--- src/rtl/bus_src_arbiter.sv ---
`default_nettype none
// ============================================================================
// Module   : bus_src_arbiter
// Purpose  : Registered selector that places one of NUM_CH WIDTH-bit sources
//            on the shared SAP bus. It has two modes. In direct mode, sel
//            picks the channel. In arbitrated mode, requesting channels
//            share the bus round-robin, with a bounded hold.
// Ports    : clk        - system clock, rising edge
//            rst_n      - asynchronous active-low reset
//            in_data    - flattened sources, channel k at [k*WIDTH +: WIDTH]
//            req        - per-channel bus request (arbitrated mode)
//            mode       - 0 = direct select, 1 = round-robin arbitration
//            sel        - channel index used in direct mode
//            out        - registered bus data
//            out_valid  - out carries data from a granted channel
//            grant      - one-hot grant, zero when idle
//            grant_idx  - index of the granted channel, 0 when idle
// Revision : 1.0 - initial release
// ============================================================================
module bus_src_arbiter #(
    parameter int WIDTH    = 8,
    parameter int NUM_CH   = 16,
    parameter int SEL_W    = 4,
    parameter int MAX_HOLD = 8
) (
    input  logic                    clk,
    input  logic                    rst_n,
    input  logic [NUM_CH*WIDTH-1:0] in_data,
    input  logic [NUM_CH-1:0]       req,
    input  logic                    mode,
    input  logic [SEL_W-1:0]        sel,
    output logic [WIDTH-1:0]        out,
    output logic                    out_valid,
    output logic [NUM_CH-1:0]       grant,
    output logic [SEL_W-1:0]        grant_idx
);

    localparam int                  c_HOLD_W   = $clog2(MAX_HOLD + 1);
    localparam logic [c_HOLD_W-1:0] c_HOLD_MAX = c_HOLD_W'(MAX_HOLD);
    localparam logic [c_HOLD_W-1:0] c_HOLD_ONE = c_HOLD_W'(1);
    localparam logic [SEL_W:0]      c_NUM_CH   = (SEL_W + 1)'(NUM_CH);
    localparam logic [SEL_W-1:0]    c_LAST     = SEL_W'(NUM_CH - 1);
    localparam logic [NUM_CH-1:0]   c_ONE      = NUM_CH'(1);

    typedef enum logic [0:0] {
        ST_IDLE    = 1'b0,
        ST_GRANTED = 1'b1
    } state_t;

    state_t                state_q, state_d;
    logic [SEL_W-1:0]      rr_q, rr_d;
    logic [c_HOLD_W-1:0]   hold_q, hold_d;
    logic [WIDTH-1:0]      out_q, out_d;
    logic                  valid_q, valid_d;
    logic [NUM_CH-1:0]     grant_q, grant_d;
    logic [SEL_W-1:0]      idx_q, idx_d;

    logic                  win_en;
    logic [SEL_W-1:0]      win_idx;

    logic                  w_sel_ok;
    logic [NUM_CH-1:0]     w_g_mask;
    logic                  w_own_req;
    logic [NUM_CH-1:0]     w_others;
    logic                  w_timeout;
    logic [SEL_W-1:0]      w_next_ptr;
    logic [SEL_W:0]        w_idle_pick;
    logic [SEL_W:0]        w_hand_pick;

    // Data of the channel with index idx. An index out of range reads as zero.
    function automatic logic [WIDTH-1:0] f_chan_data(input logic [NUM_CH*WIDTH-1:0] d,
                                                     input logic [SEL_W-1:0]        idx);
        logic [WIDTH-1:0] v;
        v = '0;
        for (int k = 0; k < NUM_CH; k++) begin
            if (idx == SEL_W'(k)) v = d[k*WIDTH +: WIDTH];
        end
        return v;
    endfunction

    // First set bit of r when scanning upward from start and wrapping.
    // The result is {found, index}. The scan splits into two ranges:
    // [start, NUM_CH) and [0, start). The lowest hit in the upper range
    // wins. This avoids any modulo arithmetic on non-power-of-two NUM_CH.
    function automatic logic [SEL_W:0] f_rr_pick(input logic [NUM_CH-1:0] r,
                                                 input logic [SEL_W-1:0]  start);
        logic             hi_found, lo_found;
        logic [SEL_W-1:0] hi_idx, lo_idx;
        hi_found = 1'b0;
        lo_found = 1'b0;
        hi_idx   = '0;
        lo_idx   = '0;
        for (int k = NUM_CH - 1; k >= 0; k--) begin
            if (r[k]) begin
                if (k >= int'(start)) begin
                    hi_found = 1'b1;
                    hi_idx   = SEL_W'(k);
                end else begin
                    lo_found = 1'b1;
                    lo_idx   = SEL_W'(k);
                end
            end
        end
        return hi_found ? {1'b1, hi_idx} : {lo_found, lo_idx};
    endfunction

    assign w_sel_ok    = ({1'b0, sel} < c_NUM_CH);
    assign w_g_mask    = c_ONE << idx_q;
    assign w_own_req   = |(req & w_g_mask);
    // The current holder is always excluded from the handover scan. On a
    // request-drop release it is not requesting anyway. On a timeout it must
    // not win again.
    assign w_others    = req & ~w_g_mask;
    assign w_timeout   = (hold_q == c_HOLD_MAX) && (|w_others);
    assign w_next_ptr  = (idx_q == c_LAST) ? '0 : idx_q + SEL_W'(1);
    assign w_idle_pick = f_rr_pick(req, rr_q);
    assign w_hand_pick = f_rr_pick(w_others, w_next_ptr);

    always_comb begin
        state_d = state_q;
        rr_d    = rr_q;
        hold_d  = hold_q;
        win_en  = 1'b0;
        win_idx = '0;

        if (!mode) begin
            // A direct-mode edge abandons any grant. The pointer is kept.
            state_d = ST_IDLE;
            hold_d  = '0;
            win_en  = w_sel_ok;
            win_idx = sel;
        end else begin
            case (state_q)
                ST_IDLE: begin
                    if (w_idle_pick[SEL_W]) begin
                        win_en  = 1'b1;
                        win_idx = w_idle_pick[SEL_W-1:0];
                        hold_d  = c_HOLD_ONE;
                        state_d = ST_GRANTED;
                    end
                end
                ST_GRANTED: begin
                    if (w_own_req && !w_timeout) begin
                        win_en  = 1'b1;
                        win_idx = idx_q;
                        if (hold_q != c_HOLD_MAX) hold_d = hold_q + c_HOLD_W'(1);
                    end else begin
                        // Release. Hand over on the same edge if anyone else waits.
                        rr_d = w_next_ptr;
                        if (w_hand_pick[SEL_W]) begin
                            win_en  = 1'b1;
                            win_idx = w_hand_pick[SEL_W-1:0];
                            hold_d  = c_HOLD_ONE;
                        end else begin
                            hold_d  = '0;
                            state_d = ST_IDLE;
                        end
                    end
                end
                default: state_d = ST_IDLE;
            endcase
        end

        out_d   = '0;
        valid_d = 1'b0;
        grant_d = '0;
        idx_d   = '0;
        if (win_en) begin
            out_d   = f_chan_data(in_data, win_idx);
            valid_d = 1'b1;
            grant_d = c_ONE << win_idx;
            idx_d   = win_idx;
        end
    end

    always_ff @(posedge clk or negedge rst_n) begin
        if (!rst_n) begin
            state_q <= ST_IDLE;
            rr_q    <= '0;
            hold_q  <= '0;
            out_q   <= '0;
            valid_q <= 1'b0;
            grant_q <= '0;
            idx_q   <= '0;
        end else begin
            state_q <= state_d;
            rr_q    <= rr_d;
            hold_q  <= hold_d;
            out_q   <= out_d;
            valid_q <= valid_d;
            grant_q <= grant_d;
            idx_q   <= idx_d;
        end
    end

    assign out       = out_q;
    assign out_valid = valid_q;
    assign grant     = grant_q;
    assign grant_idx = idx_q;

endmodule
`default_nettype wire
--- config.mk ---
export PLATFORM = asap7
export DESIGN_NAME = bus_src_arbiter
export DESIGN_NICKNAME = d
export VERILOG_FILES = /design/src/rtl/bus_src_arbiter.sv
export SDC_FILE = /design/constraint.sdc
export NUM_CORES = 1
export LEC_CHECK = 0
export BUFFER_PORTS_ARGS = -buffer_cell BUFx2_ASAP7_75t_R
export CAP_MARGIN = 20
export CORE_MARGIN = 2
export CORE_UTILIZATION = 58
export CORNER = TC
export CTS_BUF_LIST = BUFx16f_ASAP7_75t_R
export CTS_CLUSTER_SIZE = 20
export DETAILED_ROUTE_END_ITERATION = 10
export GPL_TIMING_DRIVEN = 0
export PLACE_DENSITY = 0.89
export SETUP_SLACK_MARGIN = 40.0
export SYNTH_ARGS = -nofsm -noshare
export SYNTH_HDL_FRONTEND = slang
export SYNTH_SLANG_ARGS = --single-unit
--- constraint.sdc ---
# times in ps, capacitances in fF
create_clock -name clk -period 1260 [get_ports clk]
set_input_delay 378 -clock clk [delete_from_list [all_inputs] [get_ports clk]]
set_output_delay 378 -clock clk [all_outputs]
set_load 2 [all_outputs]
* Word-level counts from Yosys, hierarchy flattened
Index checks and enable logic that the tools add are counted.
** Operators by class
- Shifts and indexed selects :: 2
- $add $sub $neg :: 2
- Reduce and logical (&&, ||, !) cells :: 8
- Mux-type cells :: 284
- Bitwise gates (word level) :: 5
- Magnitude comparators :: 30
- Equality and inequality tests :: 20
** Operators with widths (count)
- $mux 4 :: 132
- $mux 8 :: 17
- $mux 1 :: 129
- $ge 4x4->1 const A :: 14
- $eq 4x4->1 const B :: 10
- $and 16x16->16 :: 2
- $ge 3x4->1 const A :: 8
- $reduce_or 16->1 :: 2
- $shl 1x4->16 const A :: 2
- $eq 4x3->1 const B :: 4
- $ge 1x4->1 const A :: 4
- $ge 2x4->1 const A :: 4
- $mux 16 :: 1
- $not 16->16 :: 1
- $pmux 4 s2 :: 2
- $mux 5 :: 2
- $add 4x1->4 const B :: 2
- $eq 4x2->1 const B :: 2
- $eq 4x1->1 const B :: 1
- $logic_not 4->1 :: 1
- $ne 4x3->1 const B :: 1
- $ne 4x4->1 const B :: 1
- $ne 3x3->1 const B :: 1
- $reduce_and 3->1 :: 1
- other kinds (5) :: 7
** Word-level totals
- Logic and storage cells :: 358
- Bits in registers :: 38
- Input port bits :: 151

* Longest topological paths before layout
Gate-level depths: netlist (run 1).
- Depth in word-level cells :: 57
- Gate-level depth with buffers :: 19

* Worst setup path after synthesis (run 1)
OpenSTA, ideal clock, no wires.
- Kind :: input to register
- Start :: in req[8]
- End :: reg out_q[4] (netlist: out[4])
- Data required time :: 1251.7 ps
- Arrival time :: 902.9 ps
- Library setup time :: 8.3 ps
- Buffers on the path :: 4
- Stages on the path :: 16
- Slack :: 348.8 ps
- Path through :: BUFx2 -> OR2x2 -> BUFx2 -> AO32x1 -> OR5x1 -> AOI22x1 -> AOI221x1 -> AO221x1 -> BUFx6f -> OA211x2 -> BUFx6f -> OA211x2 -> AO221x1 -> OA31x2 -> OA221x2 -> OA21x2
** On the way
- Cells in the longest elaborated chain, start to end :: 41
** Ends and longest elaborated chain
- from (decl) :: RTL line 29 : input logic [NUM_CH-1:0] req,
- $and 16x16->16 :: RTL line 113 : assign w_others = req & ~w_g_mask;
- $mux 4 or $mux 1 (tied branches) :: RTL line 94 : if (r[k]) begin
- $mux 4 or $mux 1 (tied branches) :: RTL line 95 : if (k >= int'(start)) begin
- $mux 4 or $mux 1 (tied branches) :: RTL line 94
- $mux 4 or $mux 1 (tied branches) :: RTL line 95
- $mux 4 or $mux 1 (tied branches) :: RTL line 94
- $mux 4 or $mux 1 (tied branches) :: RTL line 95
- $mux 4 or $mux 1 (tied branches) :: RTL line 94
- [11 not listed]
- $mux 4 :: RTL line 150 : if (w_hand_pick[SEL_W]) begin
- $mux 4 :: RTL line 143 : if (w_own_req && !w_timeout) begin
- $pmux 4 s2 :: RTL line 133 : case (state_q)
- $mux 4 :: RTL line 126 : if (!mode) begin
- $logic_not 4->1 :: RTL line 76 : if (idx == SEL_W'(k)) v = d[k*WIDTH +: WIDTH];
- $mux 8 (16 in a row) :: RTL line 76
- $mux 8 (*) :: RTL line 168 : if (win_en) begin
- named net out_d[4] :: RTL line 53 : logic [WIDTH-1:0] out_q, out_d;
- to (signal assigned) :: RTL line 189 : out_q <= out_d;
- to (decl) :: RTL line 53
Mark *: on every way through the listed nets, which the timed path passes. The rest lies on a longest branch.
A chain may end at the register's enable or synchronous reset.

* Worst setup path in the final report (run 1)
- Start :: in req[5]
- End :: reg out_q[0] (netlist: out[0])
** On the way
- Cells in the longest elaborated chain, start to end :: 35
** Ends and longest elaborated chain (RTL line)
- $and 16x16->16 :: 113
- $mux 4 or $mux 1 (tied branches) :: 94
- $mux 4 or $mux 1 (tied branches) :: 95
- $mux 4 or $mux 1 (tied branches) :: 94
- $mux 4 or $mux 1 (tied branches) :: 95
- $mux 4 or $mux 1 (tied branches) :: 94
- $mux 4 or $mux 1 (tied branches) :: 95
- $mux 4 or $mux 1 (tied branches) :: 94
- [5 not listed]
- $mux 4 :: 150
- $mux 4 :: 143
- $pmux 4 s2 :: 133
- $mux 4 :: 126
- $logic_not 4->1 :: 76
- $mux 8 (16 in a row) :: 76
- $mux 8 (*) :: 168
- named net out_d[0] :: 53
Marked as above.

==> results by group, run 1 <==
Route
  – Post-route ant nets: 0
  – Drt first pass iters: 4
  – Drt initial violations: approximately 280
  – Vias: ~8000
  – DRC Markers: 0
  – Wirelength per Cell: 2.72 µm
  – WL final: approximately 2.6 mm
  – Via density: 8.38

Placement
  – DP HPWL: 2.14 mm
  – Port buffer count: roughly 170
  – Area after DPL: between 90 and 100 µm²
  – Placement Setup Slack: 302 ps
  – Final GP Congestion: 0.633

Critical path
  – Worst Path Max Fanout: 10
  – Critical path data arrival time: ~960 ps
  – R2R depth: 16
  – Worst reg2reg path startpoint: grant_idx[2]
  – Crit path capture type: flip-flop
  – Setup crit end: out[0]
  – Capturing point of the worst reg2reg path: out[0]
  – Crit Path Category: input pin to flip-flop
  – Worst path required time: 1293 ps
  – Flop2flop setup slack: 571 ps
  – Startpoint type of the worst setup path: input pin
  – Critical path launch point: req[5]

CTS
  – H-tree depth: 2
  – Hold Buf Count CTS: 0
  – Max clock buf depth: 2
  – Setup Fix Bufs, Post-CTS: 0
  – Post-CTS Resized: 0
  – Later-pin clock latency in the skew report: 40 ps
  – Sink Count: 38
  – Clk slew on worst S/H paths: 11 ps
  – TritonCTS clock tree: built
  – Root Buffer: BUFx16f
  – Cts bufs inserted: 5

Timing
  – Worst-margin pin slew: 174 ps
  – PnR worst setup slack: around 330 ps
  – Setup TNS: 0 ps
  – Final setup violation count: 0
  – Crit share post-route: 73.5%
  – Max Freq: 1080 MHz
  – RSZ-0062 raised after global routing: false
  – Fin crit period: 926 ps
  – Fin Clk Skew: between 2 and 2.5 ps
  – Slew HR: 45.7%
  – Final Hold Viols: 0
  – Final number of max-transition violations: 0

Finish
  – Commonest non-fill, non-tap cell in the layout: BUFx2
  – Layout cell share with drive strength beyond 1: 48.0%
  – Most frequent cells in the layout: BUFx2, INVx1, OA21x2
  – Area of the multi-input gates: 53.8 µm²
  – N_diodes: 0
  – Layout overhead on the synthesized area: 24.3%
  – FILL cells: 661
  – Final nets: 1012
  – Final Cell Area: 93.6 µm²
  – Register area: 14.4 µm²

Global route
  – Number of global-route vias before repair: 6947
  – Remaining global-route overflow: 0
  – Largest net degree at the start of global routing: 39
  – Gr usage total: 12.4%
  – First-pass GRT wire length: between 3 and 4 mm

Floorplan
  – Initial core utilization: 60.0%
  – Core box area: 126 µm²
  – Die Y: 15.4 µm
  – Die Span X: 15.4 µm
  – # IOs: 180
  – Die area: 237 µm²
  – Placement Rows: 41

Synthesis
  – Mapped cell area: 75.3 µm²
  – Main synth FF type: DFFASRHQNx1
  – Post-synthesis register bit count: 38
  – Top cell type's share of synthesized area: 19.1%
  – Leading area contributor after synthesis: DFFASRHQNx1
  – Post-synthesis sequential area ratio: 19.1%
  – Mapped Cells: 645
  – Syn Area/Cell: between 0.1 and 0.15 µm²
  – YS warnings: 1
  – Largest cells by area after synthesis: DFFASRHQNx1, OA21x2, AND2x2
  – Asr flop ratio synth: 100%
  – Post-synthesis cell type count: 46

Min path
  – Hold Crit Class: flip-flop to flip-flop

Power
  – NetSw: 0.000198 W
  – Seq pwr share: 12.9%
  – Int Power: between 0.0002 and 0.00025 W
  – VDD IR max: between 1500 and 2000 µV
  – Leak pwr: 73.6 nW
  – Clock Power Share: 10.0%
  – Power per Cell Area: ~4600 nW/µm²
  – Tot Pwr: 0.000427 W
  – Net switching fraction of the power: 46.4%
  – Combinational Power Share: 77.1%

Outcome
  – Status: complete, no violations

Flow run
  – Max-Cap Viols: 0
==> layout make-up <==
cell class | count | area share (%)
multi-input combinational | 486 | 57.5
sequential | 38 | 15.4
timing repair buffer | 172 | 13.4
buffer | 45 | 3.93
inverter | 75 | 3.61
tap | 82 | 2.55
tie | 38 | 1.78
clock buffer | 5 | 1.71
clock inverter | 2 | 0.140
==> routing by layer <==
| layer | wire length [µm] | vias up | global-route usage (%) |
|---|---|---|---|
| M6 | 0 | 0 | 0 |
| M1 | - | 2823 | - |
| M3 | 1230 | 888 | 25.4 |
| M2 | 787 | 4087 | 26.5 |
| M7 | 0 | - | 0 |
| M5 | 122 | 0 | 3.78 |
| M4 | 423 | 106 | 4.50 |
==> logic make-up (layout without fill, tap and decap cells) <==
logic type             Yosys count  count (layout)  synth area share [%]
AND/OR/NAND/NOR                218             218                  26.9
XOR/XNOR                         2               2                 0.426
other                            1              38                0.0581
AO/OA/AOI/OAI                  266             266                  44.1
flip-flops                      38              38                  19.1
buffers and inverters          120             299                  9.37
==> state kept, by name, summed over array words and instances (netlist names) <==
name / cells
grant: 16
out: 8
grant_idx: 4
hold_q: 4
rr_q: 4
out_valid: 1
state_q: 1
==> power by group through the flow <==
stage | sequential, W | combinational (W) | clock (W)
after floorplan | 0.0000542 | 0.000270 | 0
after global placement | 0.0000552 | 0.000319 | 0
after detailed placement | 0.0000555 | 0.000323 | 0
after CTS | 0.0000550 | 0.000324 | 0.0000430
after global routing | 0.0000557 | 0.000339 | 0.0000444
final | 0.0000551 | 0.000329 | 0.0000429
==> critical path, stage by stage <==
cell	delay, ps
BUFx2	16
BUFx2	30
OA21x2	28
OA211x2	37
OR4x1	43
OR5x1	54
OR5x1	47
AO21x1	23
OA31x2	37
INVx4	19
AOI21x1	17
BUFx3	36
NAND3x1	35
INVx1	38
OR5x1	50
OA211x2	40
OA31x2	25
==> metrics by stage <==
stage | std cells | util [%] | hold slack, ps
after floorplan | 682 | - | 72.1
after global placement | 936 | 73.2 | 74.5
after detailed placement | 936 | 73.2 | 75.3
after CTS | 943 | 74.6 | 76.6
after global routing | 943 | 74.6 | 81.2
final | 943 | 74.6 | 76.2
==> Yosys cell counts, types with 5 or more instances <==
| cell | instances |
|---|---|
| OR2x2 | 26 |
| OA211x2 | 19 |
| AO21x1 | 47 |
| NOR2x1 | 14 |
| DFFASRHQNx1 | 38 |
| AO32x1 | 32 |
| AO22x1 | 8 |
| OA222x2 | 5 |
| AOI21x1 | 14 |
| OR5x1 | 5 |
| BUFx2 | 36 |
| AND4x1 | 15 |
| OA31x2 | 9 |
| OR3x1 | 14 |
| AND3x1 | 35 |
| OR4x1 | 13 |
| NAND2x1 | 31 |
| INVx1 | 70 |
| AOI211x1 | 7 |
| AOI221x1 | 11 |
| OAI21x1 | 19 |
| OA21x2 | 56 |
| AOI22x1 | 7 |
| AND5x1 | 5 |
| AND2x2 | 52 |
| AO221x1 | 19 |
==> worst min-delay path by stage <==
stage | start | end | depth (start not counted)
2_1_floorplan | hold_q[3] | hold_q[3] | 2
3_3_place_gp | hold_q[3] | hold_q[3] | 2
3_5_place_dp | hold_q[3] | hold_q[3] | 2
4_1_cts | hold_q[3] | hold_q[3] | 2
5_1_grt | hold_q[3] | hold_q[3] | 2
6_report | hold_q[3] | hold_q[3] | 2
Power figures use the tool's default switching activity.
==> inputs of run 2 (changes only) <==
Settings changed: ABC_AREA set to 1, CORE_UTILIZATION 58 to 55, PLACE_DENSITY 0.89 to 0.84.
Clock period 1260 ps to 890 ps, I/O delays scaled along.
==> run 2 against run 1 <==
  * Final cell count is 11% higher
  * Register-to-register slack worse by 400 ps
  * Via count is 12% lower
  * Global-route usage is 2.3 points lower
  * Critical path depth is 7 higher
  * Critical path type unchanged
  * Largest cell class unchanged
  * Largest power group unchanged
==> results by group, run 2 <==
Timing
  – Fin crit period: 827 ps
  – Crit share post-route: about 93%
  – Final Hold Viols: 0 (unchanged)
  – RSZ-0062 raised after global routing: true
  – Final setup violation count: 0 (unchanged)
  – Setup TNS: 0 ps (unchanged)
  – Max Freq: 1210 MHz
  – Slew HR: 43.7% (-2.1 points)
  – Worst-margin pin slew: 180 ps (+6.58 ps)
  – Final number of max-transition violations: 0 (unchanged)
  – Fin Clk Skew: 3.22 ps (+0.741 ps)

Synthesis
  – Count leader, synth: INVx1
  – Syn Area/Cell: 0.105 µm² (-9.7%)
  – YS warnings: 1 (unchanged)
  – Synth top cells by count: INVx1, NAND2x1, NOR2x1
  – Post-synthesis sequential area ratio: 18.4% (-0.76 points)
  – Post-synthesis register bit count: 38 (unchanged)
  – Main synth FF type: DFFASRHQNx1
  – Largest cells by area after synthesis: DFFASRHQNx1, AOI21x1, OAI21x1
  – Mapped Cells: 744 (+15%)
  – Post-synthesis cell type count: 34 (-26%)
  – Mapped cell area: 78.4 µm² (+4.1%)
  – Asr flop ratio synth: 100% (unchanged)
  – Leading area contributor after synthesis: DFFASRHQNx1
  – Top cell type's share of synthesized area: 18.4% (-0.76 points)

CTS
  – H-tree depth: 2 (unchanged)
  – Max clock buf depth: 2 (unchanged)
  – Hold Buf Count CTS: 0 (unchanged)
  – Cts bufs inserted: 5 (unchanged)
  – Later-pin clock latency in the skew report: 42 ps (about the same)
  – TritonCTS clock tree: built
  – Root Buffer: BUFx16f
  – Sink Count: 38 (unchanged)
  – Clk slew on worst S/H paths: 12 ps (about the same)

Finish
  – Commonest non-fill, non-tap cell in the layout: BUFx2
  – Layout overhead on the synthesized area: 24.1%
  – Final nets: 1114 (+10%)
  – N_diodes: 0 (unchanged)
  – FILL cells: 768 (+16%)
  – Most frequent cells in the layout: BUFx2, INVx1, NOR2x1, NAND2x1, AOI21x1
  – Layout cell share with drive strength beyond 1: 29.7% (-18 points)
  – Fin util: 70.6% (-4.0 points)
  – Max FFs per register: 16 (unchanged)

Route
  – Via density: 6.59 (-21%)
  – Drt initial violations: 111 (-60%)
  – Vias: 6923 (-12%)
  – Post-route ant nets: 0 (unchanged)
  – Drt first pass iters: 4 (unchanged)
  – DRC Markers: 0 (unchanged)
  – WL final: 2.14 mm (-17%)
  – Wirelength per Cell: 2.04 µm (-25%)

Critical path
  – Crit path capture type: flip-flop
  – Startpoint type of the worst setup path: input pin
  – Crit Path Category: input pin to flip-flop
  – Worst Path Max Fanout: 8 (-2)
  – Critical path launch point: req[8]
  – Worst reg2reg path startpoint: grant_idx[0]
  – Critical path data arrival time: 847 ps (-112 ps)
  – Worst path required time: 910 ps (-383 ps)

Power
  – Seq pwr share: 13.6% (+0.7 points)
  – VDD IR max: 1920 µV (+24%)
  – Power per Cell Area: 5230 nW/µm² (+15%)
  – Net switching fraction of the power: 52.4% (+5.9 points)
  – Clock Power Share: 12.4% (+2.4 points)
  – Int Power: 0.000242 W (+6.0%)
  – Leak pwr: 74.1 nW (+0.65%)
  – NetSw: 0.000266 W (+34%)
  – Combinational Power Share: 74.0% (-3.1 points)

Floorplan
  – # IOs: 180 (unchanged)
  – Placement Rows: 43 (+4.9%)
  – Initial core utilization: 56.9% (-3.1 points)
  – Die Y: 15.9 µm (+3.5%)
  – Core box area: 138 µm² (+9.9%)
  – Die Span X: 15.9 µm (+3.5%)
  – Die area: 254 µm² (+7.2%)

Min path
  – Hold Crit Class: flip-flop to flip-flop
  – Worst hold start: hold_q[0]

Global route
  – Number of global-route vias before repair: 6362 (-8.4%)
  – Remaining global-route overflow: 0 (unchanged)
  – First-pass GRT wire length: 3.24 mm (-16%)
  – Gr usage total: 10.1% (-2.3 points)
  – Largest net degree at the start of global routing: 39 (unchanged)

Placement
  – Port buffer count: 175 (+1.7%)
  – Final GP Congestion: 0.621 (-1.9%)
  – DP HPWL: 1.90 mm (-11%)

Outcome
  – Status: complete, no violations

Flow run
  – Max-Cap Viols: 0 (unchanged)
[run 2: logic make-up after synthesis]
kind of cell / count (synthesis) / synth area share [%]
AOI/OAI and AO/OA: 221 / 32.1
xor gates and xnor gates: 4 / 0.818
buffers and inverters: 184 / 11.7
DFF: 38 / 18.4
other: 1 / 0.0558
and+or+nand+nor: 296 / 37.0
[run 2: routing by layer]
metal / share of wire (%) / routed length [µm] / GRT usage, %
M2: 31 / 658 / 19.5
M3: 44 / 933 / 19.0
M4: 19 / 404 / 7.48
M5: 6.7 / 144 / 3.92
M6: 0 / 0 / 0
M7: 0 / 0 / 0
[run 2: final cells by class]
cell class | instances | area [µm²] | share of cell area, %
Clock buffer | 5 | 1.60 | 1.65
Tap cell | 86 | 2.51 | 2.58
Inverter | 166 | 7.52 | 7.73
Clock inverter | 3 | 0.248 | 0.255
Buffer | 18 | 1.63 | 1.68
Sequential cell | 38 | 14.4 | 14.8
Multi-Input combinational cell | 521 | 55.0 | 56.5
Tie cell | 38 | 1.66 | 1.71
Timing Repair Buffer | 175 | 12.8 | 13.1
[run 2: final timing paths]
path                             endpoint  slack [ps]  cells after the start
worst max-delay path               out[4]          63                     24
worst min-delay path            hold_q[0]          68                      1
worst max register to register     out[4]         174                     25
worst min register to register  hold_q[0]          68                      1
max in group asynchronous       hold_q[2]         593                      1
min in group asynchronous       grant[15]         251                      1
[run 2: repair_timing]
| item | in CTS | in global routing |
|---|---|---|
| endpoints found under the hold margin | 0 | 0 |
| endpoints found under the setup margin | 0 | 1 |
| setup buffers | 0 | 0 |
| gates resized for setup | 0 | 2 |
[run 2: critical path: stages]
cell     delay [ps]
BUFx2            24
INVx1            22
NOR2x1           20
INVx1            16
AND2x2           27
NAND2x1          19
NOR2x1           26
INVx1            18
NOR3x1           25
AOI21x1          35
NOR2x2           33
NAND2x1          21
NAND2x1          12
AOI21x1          47
OAI21x1          65
NOR2x2           44
NAND2x1          17
NAND2x1          17
NOR2x1           13
NAND2x1          14
AOI21x1          13
AOI21x1          15
OAI21x1          14
AOI21x1          13
[run 2: metrics by stage]
stage | cell area [µm²] | hold WS (ps) | instances | worst slack, ps | power, W
finish | 97.4 | 68.1 | 1050 | 63.3 | 0.000509
global route | 97.4 | 70.6 | 1050 | 34.6 | 0.000530
CTS | 97.2 | 67.9 | 1050 | 72.3 | 0.000508
detailed placement | 95.3 | 68.1 | 1042 | 26.9 | 0.000444
global placement | 95.3 | 66.7 | 1042 | 32.2 | 0.000442
floorplan | 80.0 | 64.1 | 781 | 92.5 | 0.000383
[run 2: power groups by stage]
| stage | clock (W) | combinational [W] | sequential (W) |
|---|---|---|---|
| after floorplan | 0 | 0.000313 | 0.0000694 |
| after CTS | 0.0000634 | 0.000375 | 0.0000693 |
| after detailed placement | 0 | 0.000374 | 0.0000701 |
| final | 0.0000633 | 0.000376 | 0.0000692 |
| after global routing | 0.0000652 | 0.000395 | 0.0000699 |
| after global placement | 0 | 0.000372 | 0.0000698 |
==> inputs of run 3 (changes only) <==
Settings changed: CTS_BUF_LIST BUFx16f_ASAP7_75t_R to BUFx8_ASAP7_75t_R, CTS_CLUSTER_DIAMETER set to 25, CTS_CLUSTER_SIZE 20 to 16.
==> run 3 against run 2 <==
  * Clock power is 37% lower
  * Final cell count stayed put
  * Sequential power hardly changed
  * Clock skew is 0.053 ps lower
  * Critical endpoint is now out[7]
  * Combinational power hardly changed
  * First-iteration DRC count is 22% higher
==> results by group, run 3 (synthesized netlist as in run 2, its figures left out) <==
Outcome
  – Status: complete, no violations

Floorplan
  – Die Y: 15.9 µm (unchanged)
  – Placement Rows: 43 (unchanged)
  – # IOs: 180 (unchanged)
  – Die area: 254 µm² (unchanged)
  – Initial core utilization: 56.9% (unchanged)
  – Die Span X: 15.9 µm (unchanged)
  – Core box area: 138 µm² (unchanged)

Placement
  – Area after DPL: 95.3 µm² (unchanged)
  – Placement Setup Slack: 26.9 ps (unchanged)
  – Final GP Congestion: 0.621 (unchanged)
  – DP HPWL: 1.90 mm (unchanged)
  – Port buffer count: 175 (unchanged)

Timing
  – PnR worst setup slack: 77.0 ps (+13.7 ps)
  – Max Freq: 1230 MHz (+1.7%)
  – Hold WS: 67.9 ps (-0.191 ps)
  – Final setup violation count: 0 (unchanged)
  – Slew HR: 43.8% (+0.18 points)
  – Final Hold Viols: 0 (unchanged)
  – RSZ-0062 raised after global routing: false
  – Setup TNS: 0 ps (unchanged)
  – Final number of max-transition violations: 0 (unchanged)
  – Worst-margin pin slew: 180 ps (-0.562 ps)
  – Crit share post-route: 91.3% (-1.5 points)
  – Fin crit period: 813 ps (-13.7 ps)
  – Fin Clk Skew: 3.16 ps (-0.0528 ps)

CTS
  – Hold Buf Count CTS: 0 (unchanged)
  – Clk slew on worst S/H paths: 17 ps (+5 ps)
  – Sink Count: 38 (unchanged)
  – Post-CTS Resized: 0 (unchanged)
  – Max clock buf depth: 2 (unchanged)
  – Root Buffer: BUFx8
  – TritonCTS clock tree: built
  – Later-pin clock latency in the skew report: 49 ps (+7 ps)
  – Setup Fix Bufs, Post-CTS: 0 (unchanged)
  – H-tree depth: 2 (unchanged)
  – Cts bufs inserted: 5 (unchanged)

Global route
  – First-pass GRT wire length: 3.24 mm (about the same)
  – Remaining global-route overflow: 0 (unchanged)
  – Number of global-route vias before repair: 6345 (-0.27%)
  – GR Util M4: 7.52% (+0.047 points)
  – M3 GRT Util: 19.1% (+0.060 points)
  – GRT M2 Usage: 19.5% (-0.034 points)
  – Gr usage total: 10.1% (-0.010 points)
  – Largest net degree at the start of global routing: 39 (unchanged)
  – Global routing's busiest layer: M2

Critical path
  – Worst reg2reg path startpoint: grant_idx[0]
  – Critical path data arrival time: 843 ps (-4 ps)
  – CP top delay family: simple AND/OR/NAND/NOR gates
  – Crit path capture type: flip-flop
  – Flop2flop setup slack: 179 ps (+5 ps)
  – Worst path required time: 920 ps (+10 ps)
  – Critical path launch point: req[8]
  – Worst Path Max Fanout: 10 (+2)
  – Crit path cell chain: BUFx2 -> INVx1 -> NOR2x1 -> INVx1 -> AND2x2 -> NAND2x1 -> NOR2x1 -> INVx1 -> NOR3x1 -> AOI21x1 -> NOR2x2 -> NAND2x1 -> NAND2x1 -> AOI21x1 -> NOR3x1 -> AND2x2 -> BUFx3 -> INVx1 -> NOR2x1 -> AOI21x1 -> OAI21x1 -> AOI21x1
  – Max incr delay on CP: 56 ps (-10 ps)
  – Startpoint type of the worst setup path: input pin
  – Crit Path Category: input pin to flip-flop
  – Worst path slowest cell: NOR3x1
  – R2R depth: 23 (-8.0%)
  – Capturing point of the worst reg2reg path: out[7]
  – CP bufs+invs: 6 (+2)

Power
  – Leak pwr: 72.6 nW (-2.0%)
  – Power per Cell Area: 5020 nW/µm² (-4.0%)
  – VDD IR max: 1670 µV (-13%)

Flow run
  – Max-Cap Viols: 0 (unchanged)

Min path
  – Hold Crit Class: flip-flop to flip-flop
  – Worst hold start: hold_q[0]
  – Cells on Worst Hold Path: 1 (unchanged)
  – Hold Path End: hold_q[0]

Finish
  – Max FFs per register: 16 (unchanged)
  – N_diodes: 0 (unchanged)
  – Final Cell Area: 96.4 µm² (-0.94%)
  – Layout cell share with drive strength beyond 1: 29.5% (-0.21 points)
  – Commonest non-fill, non-tap cell in the layout: BUFx2
  – Fin util: 69.9% (-0.67 points)
  – Layout overhead on the synthesized area: 23.0%
  – Final nets: 1114 (unchanged)
  – FILL cells: 779 (+1.4%)
  – Most frequent cells in the layout: BUFx2, INVx1, NAND2x1

Route
  – Drt first pass iters: 4 (unchanged)
  – DR WL M4: 412 µm (+2.0%)
  – Drt initial violations: 135 (+22%)
  – Via density: 6.59 (about the same)
  – Vias: 6921 (-0.029%)
  – DRC Markers: 0 (unchanged)
  – WL M3: 935 µm (+0.21%)
  – Wirelength per Cell: 2.04 µm (about the same)
  – WL M2: 649 µm (-1.4%)
  – Post-route ant nets: 0 (unchanged)
  – WL final: 2.14 mm (about the same)
## run 3: cell type report
class	instances	area [µm²]	area share, %
multi-input combinational	521	54.8	56.8
sequential	38	14.4	14.9
timing repair buffer	175	12.8	13.2
inverter	166	7.52	7.80
tap	86	2.51	2.60
tie	38	1.66	1.72
buffer	18	1.63	1.69
clock buffer	5	0.875	0.907
clock inverter	3	0.248	0.257
## run 3: worst max-delay path by stage
stage             end  slack [ps]  depth (start not counted)
6_report       out[7]          77                         22
3_3_place_gp   out[6]          32                         22
2_1_floorplan  out[0]          92                         22
3_5_place_dp   out[6]          27                         22
5_1_grt        out[6]          45                         23
4_1_cts        out[6]          82                         22
## run 3: where the power goes
part / switching [W] / leakage (nW) / internal (W)
Combinational: 0.000236 / 65.0 / 0.000139
Sequential: 0.00000679 / 6.13 / 0.0000621
Clock: 0.0000193 / 1.48 / 0.0000208
Total: 0.000262 / 72.6 / 0.000222
## run 3: layer usage
layer | up-vias | part of all wire [%]
M1 | 2791 | -
M2 | 3496 | 30
M3 | 537 | 44
M4 | 95 | 19
M5 | 2 | 6.6
M6 | 0 | 0
M7 | - | 0
## run 3: through the flow
| step | instances | power (W) |
|---|---|---|
| floorplan | 781 | 0.000383 |
| global placement | 1042 | 0.000442 |
| detailed placement | 1042 | 0.000444 |
| CTS | 1050 | 0.000485 |
| global route | 1050 | 0.000505 |
| finish | 1050 | 0.000484 |
